`src/rtl/stage_sequencer.sv`:
```
// Multi-cycle Y86 instruction sequencer: steps one instruction at a time through the
// fetch/decode/execute/memory/writeback/PC-update stages and drives the datapath enables.
module stage_sequencer #(
  parameter int MEM_TIMEOUT = 15,
  parameter int CNT_W       = 32
) (
  input  logic             clk_i,
  input  logic             rst_n_i,
  input  logic             start_i,
  input  logic [3:0]       icode_i,
  input  logic             instr_valid_i,
  input  logic             imem_error_i,
  input  logic             cnd_i,
  input  logic             dmem_ready_i,
  input  logic             dmem_error_i,
  output logic             fetch_en_o,
  output logic             decode_en_o,
  output logic             exec_en_o,
  output logic             mem_en_o,
  output logic             wb_en_o,
  output logic             dmem_req_o,
  output logic             regwe_e_o,
  output logic             regwe_m_o,
  output logic             cc_we_o,
  output logic             pc_we_o,
  output logic [2:0]       stat_o,
  output logic             busy_o,
  output logic [CNT_W-1:0] retired_o
);

  typedef enum logic [2:0] {
    IDLE, FETCH, DECODE, EXECUTE, MEMORY, WRITEBACK, PCUPD, HALTED
  } state_t;

  localparam logic [2:0] STAT_AOK = 3'd1;
  localparam logic [2:0] STAT_HLT = 3'd2;
  localparam logic [2:0] STAT_ADR = 3'd3;
  localparam logic [2:0] STAT_INS = 3'd4;

  localparam int WAIT_W = (MEM_TIMEOUT > 1) ? $clog2(MEM_TIMEOUT) : 1;
  localparam logic [WAIT_W-1:0] WAIT_LAST = WAIT_W'(MEM_TIMEOUT - 1);

  state_t            state, nextState;
  logic [2:0]        faultCode;
  logic [3:0]        icodeQ;
  logic              cndQ;
  logic [WAIT_W-1:0] waitCnt;
  logic [2:0]        statQ;
  logic [CNT_W-1:0]  retiredQ;

  // mrmovq, rmmovq, call, ret, pushq, popq touch data memory
  function automatic logic isMemOp(input logic [3:0] icode);
    return icode inside {4'h4, 4'h5, 4'h8, 4'h9, 4'hA, 4'hB};
  endfunction

  function automatic logic writesValE(input logic [3:0] icode, input logic cnd);
    return (icode inside {4'h3, 4'h6, 4'h8, 4'h9, 4'hA, 4'hB}) || (icode == 4'h2 && cnd);
  endfunction

  function automatic logic writesValM(input logic [3:0] icode);
    return icode inside {4'h5, 4'hB};
  endfunction

  always_comb begin
    nextState = state;
    faultCode = STAT_AOK;
    case (state)
      IDLE:      if (start_i) nextState = FETCH;
      // The latch is being loaded this cycle, so the halt check looks at the live icode.
      FETCH: begin
        if (imem_error_i) begin
          nextState = HALTED;
          faultCode = STAT_ADR;
        end else if (!instr_valid_i) begin
          nextState = HALTED;
          faultCode = STAT_INS;
        end else if (icode_i == 4'h0) begin
          nextState = HALTED;
          faultCode = STAT_HLT;
        end else begin
          nextState = DECODE;
        end
      end
      DECODE:    nextState = EXECUTE;
      EXECUTE:   nextState = isMemOp(icodeQ) ? MEMORY : WRITEBACK;
      MEMORY: begin
        if (dmem_ready_i) begin
          nextState = dmem_error_i ? HALTED : WRITEBACK;
          faultCode = dmem_error_i ? STAT_ADR : STAT_AOK;
        end else if (waitCnt == WAIT_LAST) begin
          nextState = HALTED;
          faultCode = STAT_ADR;
        end
      end
      WRITEBACK: nextState = PCUPD;
      PCUPD:     nextState = FETCH;
      HALTED:    nextState = HALTED;
      default:   nextState = IDLE;
    endcase
  end

  always_ff @(posedge clk_i or negedge rst_n_i) begin
    if (!rst_n_i) begin
      state    <= IDLE;
      icodeQ   <= 4'h0;
      cndQ     <= 1'b0;
      waitCnt  <= '0;
      statQ    <= STAT_AOK;
      retiredQ <= '0;
    end else begin
      state <= nextState;
      if (state == FETCH)   icodeQ <= icode_i;
      if (state == EXECUTE) cndQ   <= cnd_i;
      // Counter is held at zero outside MEMORY so every entry starts a fresh wait.
      waitCnt <= (state == MEMORY) ? waitCnt + 1'b1 : '0;
      if (nextState == HALTED && state != HALTED) statQ <= faultCode;
      if (state == PCUPD) retiredQ <= retiredQ + CNT_W'(1);
    end
  end

  assign fetch_en_o  = (state == FETCH);
  assign decode_en_o = (state == DECODE);
  assign exec_en_o   = (state == EXECUTE);
  assign mem_en_o    = (state == MEMORY);
  assign wb_en_o     = (state == WRITEBACK);
  assign dmem_req_o  = (state == MEMORY);
  assign cc_we_o     = (state == EXECUTE) && (icodeQ == 4'h6);
  assign regwe_e_o   = (state == WRITEBACK) && writesValE(icodeQ, cndQ);
  assign regwe_m_o   = (state == WRITEBACK) && writesValM(icodeQ);
  assign pc_we_o     = (state == PCUPD);
  assign stat_o      = statQ;
  assign busy_o      = (state != IDLE) && (state != HALTED);
  assign retired_o   = retiredQ;

endmodule

```
`config.mk`:
```
export PLATFORM = ihp-sg13g2
export DESIGN_NAME = stage_sequencer
export DESIGN_NICKNAME = d
export VERILOG_FILES = /design/src/rtl/stage_sequencer.sv
export SDC_FILE = /design/constraint.sdc
export NUM_CORES = 1
export LEC_CHECK = 0
export ABC_AREA = 1
export CORE_MARGIN = 20
export CORE_UTILIZATION = 55
export DETAILED_ROUTE_END_ITERATION = 12
export DONT_BUFFER_PORTS = 1
export PLACE_DENSITY = 0.82
export SLEW_MARGIN = 0
export SYNTH_ARGS = -nofsm -noshare
export SYNTH_HDL_FRONTEND = slang
export SYNTH_SLANG_ARGS = --single-unit
```
`constraint.sdc`:
```
create_clock -name clk_i -period 1.54 [get_ports clk_i]
set_input_delay 0.077 -clock clk_i [delete_from_list [all_inputs] [get_ports clk_i]]
set_output_delay 0.077 -clock clk_i [all_outputs]
set_load 0.05 [all_outputs]
```
=== After elaboration in Yosys (flattened, before gate mapping) ===
Index checks and enable logic that the tools add are counted.

* Reductions and logical operators: 13
* Muxes and demuxes: 17
* Eq/ne operators: 19
* Add/subtract/negate cells: 2

{| class="wikitable"
|+ Operators by type and width
! cell !! number
|-
| adder 32 x 1 -> 32 bit (second input constant) || 1
|-
| 2-to-1 mux 3 bit || 8
|-
| case mux 3 bit (8 select lines) || 1
|-
| == test 4 bit (second input constant) || 5
|-
| == test 3 bit (second input constant) || 5
|-
| == test 4 x 3 -> 1 bit (second input constant) || 3
|-
| nonzero test 6 bit || 2
|-
| 2-to-1 mux 2 bit || 5
|-
| == test 4 x 2 -> 1 bit (second input constant) || 2
|-
| == test 3 x 2 -> 1 bit (second input constant) || 2
|-
| logical AND 1 bit || 6
|-
| case mux 3 bit (2 select lines) || 1
|-
| adder 4 x 1 -> 4 bit (second input constant) || 1
|-
| zero test 4 bit || 1
|-
| 2-to-1 mux 4 bit || 1
|-
| == test 3 x 1 -> 1 bit (second input constant) || 1
|-
| zero test 3 bit || 1
|-
| inequality test 3 bit (second input constant) || 1
|-
| nonzero test 3 bit || 1
|-
| nonzero test 2 bit || 1
|-
| logical OR 1 bit || 1
|-
| 2-to-1 mux 1 bit || 1
|}

* Input bits: 12
* Output and inout bits: 46
* Flip-flop bits (word level): 47

=== Logic depth before layout (Yosys ltp) ===
Gate-level depths: netlist (run 1).

* Depth in word-level cells: 7
* Gate-level depth with buffers: 14
* Gate-level depth less buffers: 14

=== Worst setup path after synthesis (run 1) ===
Ideal clock, no wire load.

* Kind: register to register
* From: reg state[0]
* To: reg retiredQ[31], in the netlist retired_o[31]
* Library setup time: 0.122 ns
* Buffers on the path: 0
* Setup slack: -0.099 ns
* Stages on the path, launching flop included: 15
* Data arrival time: 1.518 ns
* Path through: dfrbpq_1 -> inv_8 -> nand3_1 -> inv_1 -> nand2_1 -> nor2_1 -> nand2_1 -> nor2b_1 -> nand2_2 -> nor3_2 -> nand2_1 -> nor2b_2 -> nand2_1 -> nand2_1 -> nand2_1

* Longest elaborated chain between the ends: 1

{| class="wikitable"
|+ RTL lines
! item !! RTL line !! source
|-
| from (decl) || 43 || <nowiki>state_t state, nextState;</nowiki>
|-
| from (signal assigned) || 111 || <nowiki>state <= nextState;</nowiki>
|-
| == test 3 bit || - ||
|-
| via pc_we_o || 25 || <nowiki>output logic pc_we_o,</nowiki>
|-
| to (signal assigned) || 117 || <nowiki>if (state == PCUPD) retiredQ <= retiredQ + CNT_W'(1);</nowiki>
|-
| to (decl) || 49 || <nowiki>logic [CNT_W-1:0] retiredQ;</nowiki>
|}

The timed path passes the listed nets, and every way through them passes these cells.
A chain may end at the register's enable or synchronous reset.

=== Final worst setup path (run 1) ===
* From: reg state[0]
* To: reg retiredQ[31], in the netlist retired_o[31]

* Longest elaborated chain between the ends: 1

{| class="wikitable"
|+ RTL lines
! item !! RTL line
|-
| == test 3 bit || 117
|}

Every way passes these cells.

==> results of run 1 <==
==> power by group through the flow <==
stage,clock network [mW],registers [mW],logic (mW)
after global placement,0,1.65,0.00472
after global routing,0.569,1.62,0.0420
after detailed placement,0,1.65,0.00514
after floorplan,0,1.65,0.00429
final,0.514,1.62,0.0386
after CTS,0.532,1.63,0.0325
==> worst reg2reg max path, delay by kind of cell (launching register included) <==
kind | cells | stage delay, ns
and+or+nand+nor | 12 | 1.00
DFF | 1 | 0.23
buffers and inverters | 2 | 0.09
==> final timing paths <==
path,start,to,depth (start not counted)
min,dmem_error_i,state[1],3
min reg2reg,waitCnt[0],waitCnt[0],1
min in group asynchronous,rst_n_i,waitCnt[2],3
max reg2reg,state[0],retired_o[31],14
max in group asynchronous,rst_n_i,retired_o[14],4
max,state[0],retired_o[31],14
==> repair_timing <==
action | in CTS | in global routing
pin swaps | 0 | 3
resized for setup | 3 | 4
hold buffers | 8 | 0
setup buffers | 0 | 5
endpoints found under the hold margin | 55 | 0
setup endpoints to repair | 3 | 6
==> placed cells by master, fill, tap and decap left out, types with 8 or more instances in the layout <==
cell type	count
sg13g2_a21oi_1	13
sg13g2_xnor2_1	16
sg13g2_nand2_1	26
sg13g2_o21ai_1	10
sg13g2_dfrbpq_1	41
sg13g2_inv_1	35
sg13g2_nor2_1	15
sg13g2_buf_1	58
sg13g2_buf_4	9
sg13g2_dlygate4sd3_1	8
sg13g2_nor2b_1	10
==> state kept, by name (all words and copies together) (netlist names) <==
register and count:
icodeQ 4, state 3, stat_o 3, waitCnt 4
cndQ 1, retired_o 32
==> final cells by class <==
type,count,area (um2),share of cell area (%)
clock buffers,14,167,3.57
clock inverters,1,5.44,0.116
inverters,36,210,4.50
multi-input cells,142,1450,31.0
flip-flops and latches,47,2310,49.5
repair buffers,63,533,11.4
==> through the flow <==
step | TNS [ns] | instances | instance area, um2
after floorplan | 0 | 226 | 3950
after global placement | -0.0101 | 266 | 4240
after detailed placement | -0.0875 | 266 | 4240
after CTS | 0 | 289 | 4560
after global routing | 0 | 303 | 4680
final | 0 | 303 | 4680
==> routing by layer <==
| layer | vias to the layer above | track usage [%] |
|---|---|---|
| Metal1 | 909 | - |
| Metal4 | 0 | 0 |
| Metal2 | 715 | 15.9 |
| Metal3 | 11 | 9.52 |
| Metal5 | - | 0 |
==> kinds of logic after synthesis <==
group | synth area share [%]
simple gates | 21.4
flops | 58.5
buf+inv | 5.49
xor+xnor | 8.49
mux | 0.461
compound gates | 5.63
==> cell usage after synthesis <==
library cell / instances / share of area (%)
sg13g2_dfrbpq_1: 47 / 59
sg13g2_inv_1: 35 / 4.8
sg13g2_nand2_1: 28 / 5.2
sg13g2_nor2_1: 17 / 3.1
sg13g2_xnor2_1: 16 / 5.9
sg13g2_a21oi_1: 13 / 3.0
sg13g2_nor2b_1: 11 / 2.5
sg13g2_o21ai_1: 10 / 2.3
sg13g2_nor3_1: 8 / 1.8
sg13g2_xor2_1: 7 / 2.6
sg13g2_nand3b_1: 6 / 1.9
sg13g2_nand4_1: 6 / 1.7
sg13g2_nand3_1: 5 / 1.2
sg13g2_nor3_2: 4 / 1.7
sg13g2_and2_1: 3 / 0.69
sg13g2_nand2b_1: 2 / 0.46
sg13g2_a21o_1: 1 / 0.32
sg13g2_buf_1: 1 / 0.18
sg13g2_inv_8: 1 / 0.46
sg13g2_mux2_1: 1 / 0.46
sg13g2_nand2_2: 1 / 0.28
sg13g2_nor2_2: 1 / 0.28
sg13g2_nor2b_2: 1 / 0.32
sg13g2_nor4_1: 1 / 0.28
==> results, run 1 <==
- The run finished with clean final reports.
- In this design, the stage delay of the slowest critical-path cell is 0.23 ns.
- The congestion estimate from routability-driven global placement came to 0.525.
- The number of design rule violations left after detail routing is 0.
- The number of cells produced by synthesis is roughly 230.
- The total wirelength of the detailed-routed design is 6.98 mm.
- The first detailed-routing pass ran for 4 iterations.
- The amount of wire on Metal3 after detailed routing is 3.17 mm.
- The overall die area is 15,500 um2.
- Summing over every cut layer, the via total after detailed routing is roughly 1,600.
- The number of vias per cell is 5.40.
- The nature of the critical path endpoint is a flop.
- Synthesis inferred 47 register bits.
- The post-synth net total is 238.
- The core region is approximately 6700 um2.
- The first-pass GRT wire length is roughly 11 mm.
- The root buffer cell is sg13g2_buf_4.
- After detailed routing, the average wire length per cell comes to 23.0 um.
- The max-slew headroom at the worst pin is approximately nine tenths.
- The number of diodes is 0.
- The number of hold-slack violations in the final timing report came to 0.
- The slowest stage of the critical path belongs to the cell sg13g2_dfrbpq_2.
- The half-perimeter wire length after detailed placement is roughly 5.3 mm.
- STA puts the critical path data arrival time at between 1.5 and 2 ns.
- Of the synthesized area, sequential elements account for approximately three fifths.
- The minimum setup slack among reg-to-reg paths is 0.11 ns.
- The netlist uses 24 different library cells.
- The mean post-synth cell area is 17.4 um2.
- The sum of routed wire segments on Metal2 is 3.77 mm.
- Combinational cells account for 1.8% of the total power.
- The tightest min-delay check is of the in2reg type.
- The worst-case vdd ir drop is 2.65 mV.
- The number of clock sinks is between 40 and 50.
- The pre-CTS worst setup slack is -0.0609 ns.
- The switching power summed over all nets is 0.288 mW.
- The class of the most critical setup path is reg2reg.
- The highest metal layer with signal wires is Metal4.
- The detailed router finished its first iteration with 47 violations.
- The leakage power of the design is 152 nW.
- The worst path setup slack after routing is approximately 0.11 ns.
- The critical path contains buffers and inverters numbering 2 combined.
- Setup repair after global routing left no endpoint under its margin.
- The setup-violating endpoint count in the final report is 0.
- Data on the critical path is required at its endpoint by 1.65 ns.
- STA classifies the critical path startpoint as a flop.
- Summed over all nets, wire length on Metal4 after detailed routing comes to about 42 um.
- Counting I/O delays and the setup requirement, the final critical path takes 1.43 ns.
- The number of top-level design ports is 58.
- By instance count, the cell type seen most on the critical path is sg13g2_nand2_1.
- The layout has 303 filler cells.
- The largest clock skew in the final design is a little under 0.009 ns.
- The timing-limited maximum frequency is 700 MHz.
- Traced cell by cell, the critical path runs through inv_8 -> nand3_1 -> inv_2 -> nand2_1 -> nor2_2 -> nand2_2 -> nor2b_2 -> nand2_2 -> nor3_2 -> nand2_2 -> nor2b_2 -> nand2_1 -> nand2_1 -> nand2_1.
- The clock latency of the later-clocked register in the worst-skew pair is 0.23 ns.
- The register share of total power is between 70 and 80%.
- The starting density of the core is 59.0%.
- Internal power comes to 1.89 mW.
- Once layout is complete, the utilization of the core stands at 70.1%.
- The clock tree buffer depth is 2.
- The netlist area before placement is between 3000 and 4000 um2.
- The share of total power in the clock network is 23.6%.
- The transition time at the pin with the least slew margin is 0.291 ns.
- The gate family responsible for the most delay along the worst path is simple AND/OR/NAND/NOR gates.
- The via count of the first global-routing pass is 1,691.
- The total power is about 2.2 mW.
- The TritonCTS clock tree is done.
- The floorplan die height is 125 um.
- The initial antenna violation count is 0.
- The share of the cycle needed by the critical path after routing is 92.8%.
- The number of buffer cells added on primary ports is 0.
- For this run, the number of Yosys warnings is 1.
- The number of violations of the max-capacitance limit is 0.
- Compared with the post-synthesis result, the final layout area differs by 18.9%.
- The H-tree generated during clock tree synthesis spans 3 levels.
- In this run switching power makes up between 10% and 20% of total power.
- The worst-case hold slack is 0.0994 ns.
- The post-layout net count is between 300 and 400.
- The pin count of the biggest net entering global routing is 48.
- The number of well taps is 0.
- For this run the aggregate overflow at the end of global routing stands at 0.
- After clock tree synthesis, the clock-pin slew on the worst setup and hold paths is roughly 0.050 ns.
- The final number of max-transition violations is 0.
- The residual antenna-violating net count after detailed routing is 0.
- The global routing usage summed across all routing layers is slightly above 6%.
- The number of max-fanout violations in the final report came to 0.
- The number of rows created at floorplan is 21.
- The power per cell area is 465 nW/um2.
- The fraction of layout instances using a drive strength above 1 is 10.9%.
- Along the worst path, the maximum fanout reaches 6.
- The x dimension of the die is between 100 and 150 um.
- The CTS buffer count is 9.
(Power assumes the default switching activity.)
==> run 2, diff against run 1 <==
--- a/config.mk
+++ b/config.mk
@@ -6,7 +6,7 @@
 export NUM_CORES = 1
 export LEC_CHECK = 0
 export ABC_AREA = 1
-export CORE_MARGIN = 20
+export CORE_MARGIN = 24
 export CORE_UTILIZATION = 55
 export DETAILED_ROUTE_END_ITERATION = 12
 export DONT_BUFFER_PORTS = 1
==> run 2 against run 1 <==
Net effect: wire length rose by 4.4%; critical path depth fell by 8; combinational power fell by 2%; clock power rose by 1%; clock skew fell by 0.0044 ns; sequential share of layout area fell by 0.76 points; cell count rose by 3.6%; sequential power barely moved; critical endpoint is now cc_we_o; largest power group unchanged; highest routed layer unchanged.
==> results, run 2 (synthesized netlist as in run 1, its figures left out) <==
- The largest clock skew in the final design is 0.00449 ns (-0.00444 ns).
- The nature of the critical path endpoint is an output port.
- The clock-pin slew on the worst setup and hold paths is 0.04 ns (about the same).
- The residual antenna-violating net count after detailed routing is 0 (unchanged).
- The minimum clock period was 1.47 ns (+0.0447 ns).
- The remaining global-route overflow came to 0 (unchanged).
- The via count of the first global-routing pass is 1,681 (-0.59%).
- The post-layout instance area is 4750 um2 (+1.6%).
- The setup-violating endpoint count in the final report was 0 (unchanged).
- The number of DRC violations after detailed-routing iteration 0 was 56 (+19%).
- The worst setup path is launched from a flop.
- The pin count of the biggest net entering global routing is 48 (unchanged).
- The leakage power of the design is 146 nW (-4.2%).
- The average wire per cell in the routed design came to 23.2 um (+0.77%).
- The flip-flop count of the largest register, all copies and words added is 32 (unchanged).
- The worst-case vdd ir drop is 3.27 mV (+23%).
- The number of max-fanout violations in the final report is 0 (unchanged).
- The layout overhead on the synthesized area is 20.8%.
- The number of clock sinks came to 47 (unchanged).
- The placement-stage cell area was 4250 um2 (+0.17%).
- The number of hold-slack violations in the final timing report is 0 (unchanged).
- The number of filler cells placed in the layout is 316 (+4.3%).
- The number of vias per cell is 5.28 (-2.2%).
- The tree is rooted in a sg13g2_buf_4.
- TritonCTS built the clock tree.
- Setup repair after global routing could not meet its margin everywhere.
- The fraction of layout instances using a drive strength above 1 came to 9.87% (-1.0 points).
- The floorplan die height is 133 um (+6.4%).
- The power per cell area is 459 nW/um2 (-1.3%).
- The required time of the worst setup path came to 1.46 ns (-0.19 ns).
- The most numerous cell type found on the critical path is sg13g2_buf_1.
- The overall die area came to 17,600 um2 (+13%).
- The timing-limited maximum frequency is 679 MHz (-3.0%).
- The data arrival time of the worst path is 1.40 ns (-0.14 ns).
- The number of violations of the max-capacitance limit was 0 (unchanged).
- The delay contributed by the slowest stage of the critical path is 0.25 ns (+0.02 ns).
- The number of search-and-repair iterations in the first detailed-routing pass came to 4 (unchanged).
- The global routing usage summed across all routing layers came to 5.68% (-0.46 points).
- The library cell used most frequently in the layout, excluding fill and tap cells, is sg13g2_buf_1.
- The slowest stage of the critical path is the sg13g2_buf_1 cell.
- The total via count in the routed design is 1,657 (+1.3%).
- The number of rows created at floorplan is 21 (unchanged).
- The H-tree depth reported by CTS is 3 (unchanged).
- The post-layout net count came to 321 (+3.2%).
- The number of well taps is 0 (unchanged).
- The half-perimeter wire length after detailed placement is 5.51 mm (+4.5%).
- The number of top-level design ports is 58 (unchanged).
- The maximum fanout count along the critical path is 4 (-2).
- The x dimension of the die came to 133 um (+6.4%).
- The final number of max-transition violations is 0 (unchanged).
- The number of design rule violations left after detail routing is 0 (unchanged).
- The max-slew headroom at the worst pin is 88.4% (about the same).
- The CTS buffer count came to 9 (unchanged).
- The transition time at the pin with the least slew margin was 0.290 ns (-0.00171 ns).
- The final weighted congestion of routability-driven global placement is 0.515 (-1.9%).
- The class of the most critical setup path is reg2out.
- The standard cell core area came to 6710 um2 (+0.57%).
- The clock tree buffer depth came to 2 (unchanged).
- The starting density of the core is 58.7% (-0.34 points).
- The total wirelength of the detailed-routed design is 7.29 mm (+4.4%).
- The total power was 2.18 mW (+0.22%).
- The number of buffer cells added on primary ports came to 0 (unchanged).
- The type of the worst min-delay path is in2reg.
- The number of diodes came to 0 (unchanged).
- The first-pass GRT wire length came to 11.0 mm (+3.2%).
- The initial antenna violation count is 0 (unchanged).
- The run finished with clean final reports.
- The share of the cycle needed by the critical path after routing is 95.7% (+2.9 points).
- The critical path goes through buf_1 -> nand2_1 -> nor2_1 -> buf_1 -> nor2b_1 -> buf_1.
- The clock latency of the later-clocked register in the worst-skew pair was 0.23 ns (about the same).
- In the layout the commonest cells are sg13g2_buf_1 (69), sg13g2_dfrbpq_1 (41), sg13g2_inv_1 (35), sg13g2_nand2_1 (26), sg13g2_nor2_1 (17).
run 2: worst paths after layout:
check / startpoint / end / slack (ns) / cells after the start
max in group asynchronous: rst_n_i / retired_o[25] / 0.44 / 5
worst min-delay path: dmem_error_i / state[1] / 0.08 / 3
worst min register to register: waitCnt[0] / waitCnt[0] / 0.30 / 1
worst max-delay path: state[0] / cc_we_o / 0.07 / 6
min in group asynchronous: rst_n_i / icodeQ[1] / 0.61 / 3
worst max register to register: state[0] / retired_o[22] / 0.08 / 10
run 2: timing repair:
item	4_1_cts	5_1_grt
hold buffers	8	0
resized for setup	1	4
pin swaps	1	4
setup buffers	4	11
hold endpoints to repair	55	0
endpoints found under the setup margin	4	9
run 2: area by class of cell:
class | instances | area, um2 | area share [%]
Clock buffer | 15 | 174 | 3.67
Clock inverter | 1 | 5.44 | 0.115
Inverter | 36 | 210 | 4.43
Multi-Input combinational cell | 142 | 1440 | 30.3
Sequential cell | 47 | 2310 | 48.7
Timing Repair Buffer | 73 | 606 | 12.8
run 2: worst max-delay path, delay by kind of cell, from the launching register on:
family,cells,cell delay (ns)
buffers and inverters,3,0.58
flip-flops,1,0.23
AND/OR/NAND/NOR,3,0.35
run 2: power breakdown:
part           switching [mW]  internal [mW]
Combinational          0.0213         0.0166
Clock                   0.259          0.260
Sequential            0.00554           1.62
run 2: per-stage QoR:
stage / TNS (ns) / cells / utilization (%) / hold WS [ns] / setup WS (ns)
after floorplan: 0 / 226 / - / 0.158 / 0.00277
final: 0 / 314 / 70.8 / 0.0778 / 0.0663
after global placement: 0 / 267 / 63.3 / 0.162 / 0.0538
after global routing: -0.244 / 314 / 70.8 / 0.0854 / -0.0820
after CTS: 0 / 295 / 68.5 / 0.0744 / 0.00524
after detailed placement: -0.166 / 267 / 63.3 / 0.177 / -0.0805
run 2: per-layer routing:
| layer | GRT usage (%) | wire [um] |
|---|---|---|
| Metal2 | 13.9 | 3930 |
| Metal3 | 9.36 | 3320 |
| Metal4 | 0 | 47 |
| Metal5 | 0 | 0 |
==> run 3, diff against run 2 <==
--- a/config.mk
+++ b/config.mk
@@ -5,12 +5,12 @@
 export SDC_FILE = /design/constraint.sdc
 export NUM_CORES = 1
 export LEC_CHECK = 0
-export ABC_AREA = 1
+export ABC_AREA = 0
 export CORE_MARGIN = 24
 export CORE_UTILIZATION = 55
 export DETAILED_ROUTE_END_ITERATION = 12
 export DONT_BUFFER_PORTS = 1
-export PLACE_DENSITY = 0.82
+export PLACE_DENSITY = 0.75
 export SLEW_MARGIN = 0
 export SYNTH_ARGS = -nofsm -noshare
 export SYNTH_HDL_FRONTEND = slang
==> run 3 against run 2 <==
Net effect: clock power is 10% lower; total power is 0.83% lower; critical path type is now reg2reg; register-to-register slack better by 0.04 ns; critical endpoint is now retired_o[21]; wire length is 1.2% higher.
==> results, run 3 <==
- The flow ran to the end, and the final reports show no timing, DRC or antenna violations.
- The number of well taps is 0 (unchanged).
- The via count of the first global-routing pass is 1,692 (+0.65%).
- The number of clock sinks is 47 (unchanged).
- The amount of wire on Metal3 after detailed routing is 3.23 mm (-2.6%).
- The remaining global-route overflow is 0 (unchanged).
- The count of unique library cells instantiated by Yosys is 27 (+13%).
- The number of cells produced by synthesis is 206 (-8.8%).
- The number of diodes is 0 (unchanged).
- The TritonCTS clock tree is done.
- The minimum setup slack among reg-to-reg paths is 0.12 ns (+0.04 ns).
- The flop and latch count out of synthesis is 47 (unchanged).
- The total via count in the routed design came to 1,630 (-1.6%).
- The clock-pin slew on the worst setup and hold paths was 0.05 ns (about the same).
- The total wirelength of the detailed-routed design is 7.38 mm (+1.2%).
- The minimum clock period is 1.42 ns (-0.0506 ns).
- The mux contribution to synthesized area came to 2.27% (+1.8 points).
- The pre-CTS worst setup slack came to 0.0559 ns (+0.136 ns).
- In this run the worst setup path terminates at retired_o[21].
- The number of top-level design ports was 58 (unchanged).
- The CTS buffer count is 9 (unchanged).
- The final number of max-transition violations came to 0 (unchanged).
- The number of vias per cell is 6.10 (+16%).
- The final cell utilization of the core is 67.9% (-3.0 points).
- The timing-limited maximum frequency is 703 MHz (+3.6%).
- The depth of the most critical reg-to-reg path is 7 (-3).
- After synthesis, the cell types taking the most area are sg13g2_dfrbpq_1 (58%), sg13g2_xnor2_1 (9.1%), sg13g2_xor2_1 (3.6%), sg13g2_nor2_1 (3.1%), sg13g2_nand3_1 (2.7%).
- The flip-flop count of the largest register, all copies and words added came to 32 (unchanged).
- The max-slew headroom at the worst pin came to 80.4% (-8.0 points).
- The overall die area was 17,700 um2 (+0.91%).
- The number of violations of the max-capacitance limit is 0 (unchanged).
- The share of the synthesized netlist area taken by xor and xnor gates is 12.7% (+4.2 points).
- The clock tree buffer depth is 2 (unchanged).
- The final weighted congestion of routability-driven global placement is 0.540 (+4.9%).
- The root buffer cell is sg13g2_buf_4.
- The initial antenna violation count is 0 (unchanged).
- The x dimension of the die was 133 um (+0.45%).
- The cell total after placement is 237 (-11%).
- The starting density of the core is 59.2% (+0.50 points).
- The first-pass GRT wire length is 11.3 mm (+2.3%).
- The class of the most critical setup path is reg2reg.
- The share of the cycle needed by the critical path after routing is 92.4% (-3.3 points).
- The number of rows created at floorplan is 21 (unchanged).
- The mean post-synth cell area came to 19.4 um2 (+11%).
- The worst-case vdd ir drop is 6.77 mV (+110%).
- Leaving out fill and tap cells, the most frequent cells in the layout are sg13g2_dfrbpq_1 (47), sg13g2_buf_1 (45), sg13g2_xnor2_1 (25), sg13g2_nor2_1 (17), sg13g2_nand2_1 (14).
- The startpoint type of the worst setup path is a flop.
- The path class of the tightest hold or removal check is in2reg.
- The H-tree depth reported by CTS is 3 (unchanged).
- The layout overhead on the synthesized area is 14.7%.
- The number of standard cells in the layout, taps in and fillers out is 267 (-15%).
- The transition time at the pin with the least slew margin is 0.491 ns (+0.201 ns).
- The standard cell core area is 6740 um2 (+0.57%).
- The maximum fanout count along the critical path is 7 (+3).
- The netlist area before placement is 3990 um2 (+1.4%).
- The data arrival time of the worst path is 1.52 ns (+0.12 ns).
- Setup repair after global routing left no endpoint under its margin.
- The floorplan die height was 133 um (+0.45%).
- The residual antenna-violating net count after detailed routing came to 0 (unchanged).
- The endpoint of the worst register-to-register path is retired_o[21].
- The leakage power of the design is 161 nW (+11%).
- The startpoint identified for the worst register-to-register timing path is state[2].
- The post-synth net total is 218 (-8.4%).
- The half-perimeter wire length after detailed placement is 5.55 mm (+0.87%).
- The number of buffer cells added on primary ports is 0 (unchanged).
- The biggest area contributor in the post-synthesis netlist is sg13g2_dfrbpq_1.
- The average wire per cell in the routed design came to 27.6 um (+19%).
- The fraction of layout instances using a drive strength above 1 is 4.87% (-5.0 points).
- The power per cell area is 473 nW/um2 (+2.9%).
- The post-layout net count is 280 (-13%).
- The number of DRC violations after detailed-routing iteration 0 is 119 (+110%).
- The Metal4 layer wire length in the routed design was 128 um (+170%).
- The number of design rule violations left after detail routing is 0 (unchanged).
- Walking the worst path, the cells encountered are nand3b_1 -> or2_1 -> nor4_2 -> buf_2 -> buf_1 -> nand4_1 -> xnor2_1.
- The number of warnings printed during yosys synthesis is 1 (unchanged).
- The most common cell after layout, fill and taps aside is sg13g2_dfrbpq_1.
- The required time of the worst setup path was 1.64 ns (+0.18 ns).
- In the synthesized netlist, the cells that appear most often are sg13g2_dfrbpq_1 (47), sg13g2_xnor2_1 (25), sg13g2_nor2_1 (17), sg13g2_nand2_1 (14), sg13g2_nand3_1 (12).
- The accumulated negative setup slack was 0 ns (unchanged).
- The dominant cell by count in the synthesized netlist is sg13g2_dfrbpq_1.
- The worst path setup slack after routing is 0.117 ns (+0.0506 ns).
- The pin count of the biggest net entering global routing is 48 (unchanged).
- The number of max-fanout violations in the final report came to 0 (unchanged).
- The sequential share of the synthesized area is 57.7% (-0.82 points).
- The largest clock skew in the final design came to 0.00553 ns (+0.00104 ns).
- The post-synthesis simple-gate area fraction was 19.9% (-1.5 points).
- The synthesized-area fraction occupied by ao, oa, aoi and oai cells is 4.95% (-0.67 points).
- The number of search-and-repair iterations in the first detailed-routing pass is 4 (unchanged).
- The nature of the critical path endpoint is a flop.
- The predominant post-synthesis flop cell is sg13g2_dfrbpq_1.
- The total power is 2.16 mW (-0.83%).
- The delay contributed by the slowest stage of the critical path came to 0.25 ns (about the same).
- The number of hold-slack violations in the final timing report was 0 (unchanged).
- The setup-violating endpoint count in the final report came to 0 (unchanged).
- By area, the combinational part of the netlist is dominated by simple AND/OR/NAND/NOR gates.
- The cell type of the slowest stage on the worst timing path is sg13g2_dfrbpq_1.
- The critical path starts at state[2].
- The global routing usage summed across all routing layers came to 5.78% (+0.098 points).
- The clock latency of the later-clocked register in the worst-skew pair was 0.23 ns (about the same).
- The share of the synthesized area in the top cell type is 57.7% (-0.82 points).
- The sum of routed wire segments on Metal2 was 4.02 mm (+2.2%).
==> run 3: changes by cell type after synthesis, moves of 5 or more <==
cell,previous run,this run
sg13g2_a21oi_1,13,7
sg13g2_and4_1,0,5
sg13g2_inv_1,35,11
sg13g2_nand2_1,28,14
sg13g2_nand3_1,5,12
sg13g2_nand3b_1,6,1
sg13g2_nor2b_1,11,5
sg13g2_o21ai_1,10,4
sg13g2_xnor2_1,16,25
==> run 3: worst min-delay path by stage <==
stage,startpoint,end,slack [ns],depth (start not counted)
2_1_floorplan,rst_n_i,cndQ,0.17,0
3_3_place_gp,rst_n_i,icodeQ[2],0.20,0
5_1_grt,dmem_ready_i,state[1],0.14,3
4_1_cts,start_i,state[0],0.1,4
6_report,start_i,state[0],0.12,4
3_5_place_dp,rst_n_i,icodeQ[0],0.20,0
==> run 3: kinds of logic after synthesis <==
| kind of cell | Yosys count |
|---|---|
| and+or+nand+nor | 85 |
| DFF | 47 |
| xor gates and xnor gates | 35 |
| AOI/OAI and AO/OA | 19 |
| buffers and inverters | 15 |
| muxes | 5 |
==> run 3: power by group <==
group,switching [mW],internal (mW)
combinational,0.0282,0.0224
clock,0.249,0.217
sequential,0.0104,1.64
total,0.287,1.88
==> run 3: area by class of cell <==
class,count,area [um2]
Clock buffer,9,131
Timing Repair Buffer,55,475
Multi-Input combinational cell,144,1600
Inverter,11,59.9
Sequential cell,47,2300
Fill cell,309,2170
Clock inverter,1,5.44
==> run 3: timing repair <==
| item | 4_1_cts | 5_1_grt |
|---|---|---|
| setup endpoints to repair | 0 | 7 |
| hold buffers | 8 | 0 |
| gates resized for setup | 0 | 1 |
| setup buffers | 0 | 4 |
| endpoints found under the hold margin | 55 | 0 |
==> run 3: through the flow <==
| stage | area, um2 | hold WS, ns |
|---|---|---|
| floorplan | 3990 | 0.174 |
| global placement | 4210 | 0.204 |
| detailed placement | 4210 | 0.199 |
| CTS | 4480 | 0.0987 |
| global route | 4580 | 0.142 |
| finish | 4580 | 0.118 |
==> run 3: critical path, delay by kind of cell (launching register included) <==
kind	cells	cell delay (ns)
flip-flops	1	0.25
XOR/XNOR	1	0.14
buffers and inverters	2	0.22
AND/OR/NAND/NOR	4	0.70
==> run 3: layer usage <==
metal | track usage, % | share of wire, %
Metal5 | 0 | 0
Metal4 | 0 | 1.7
Metal3 | 8.91 | 44
Metal2 | 14.9 | 54
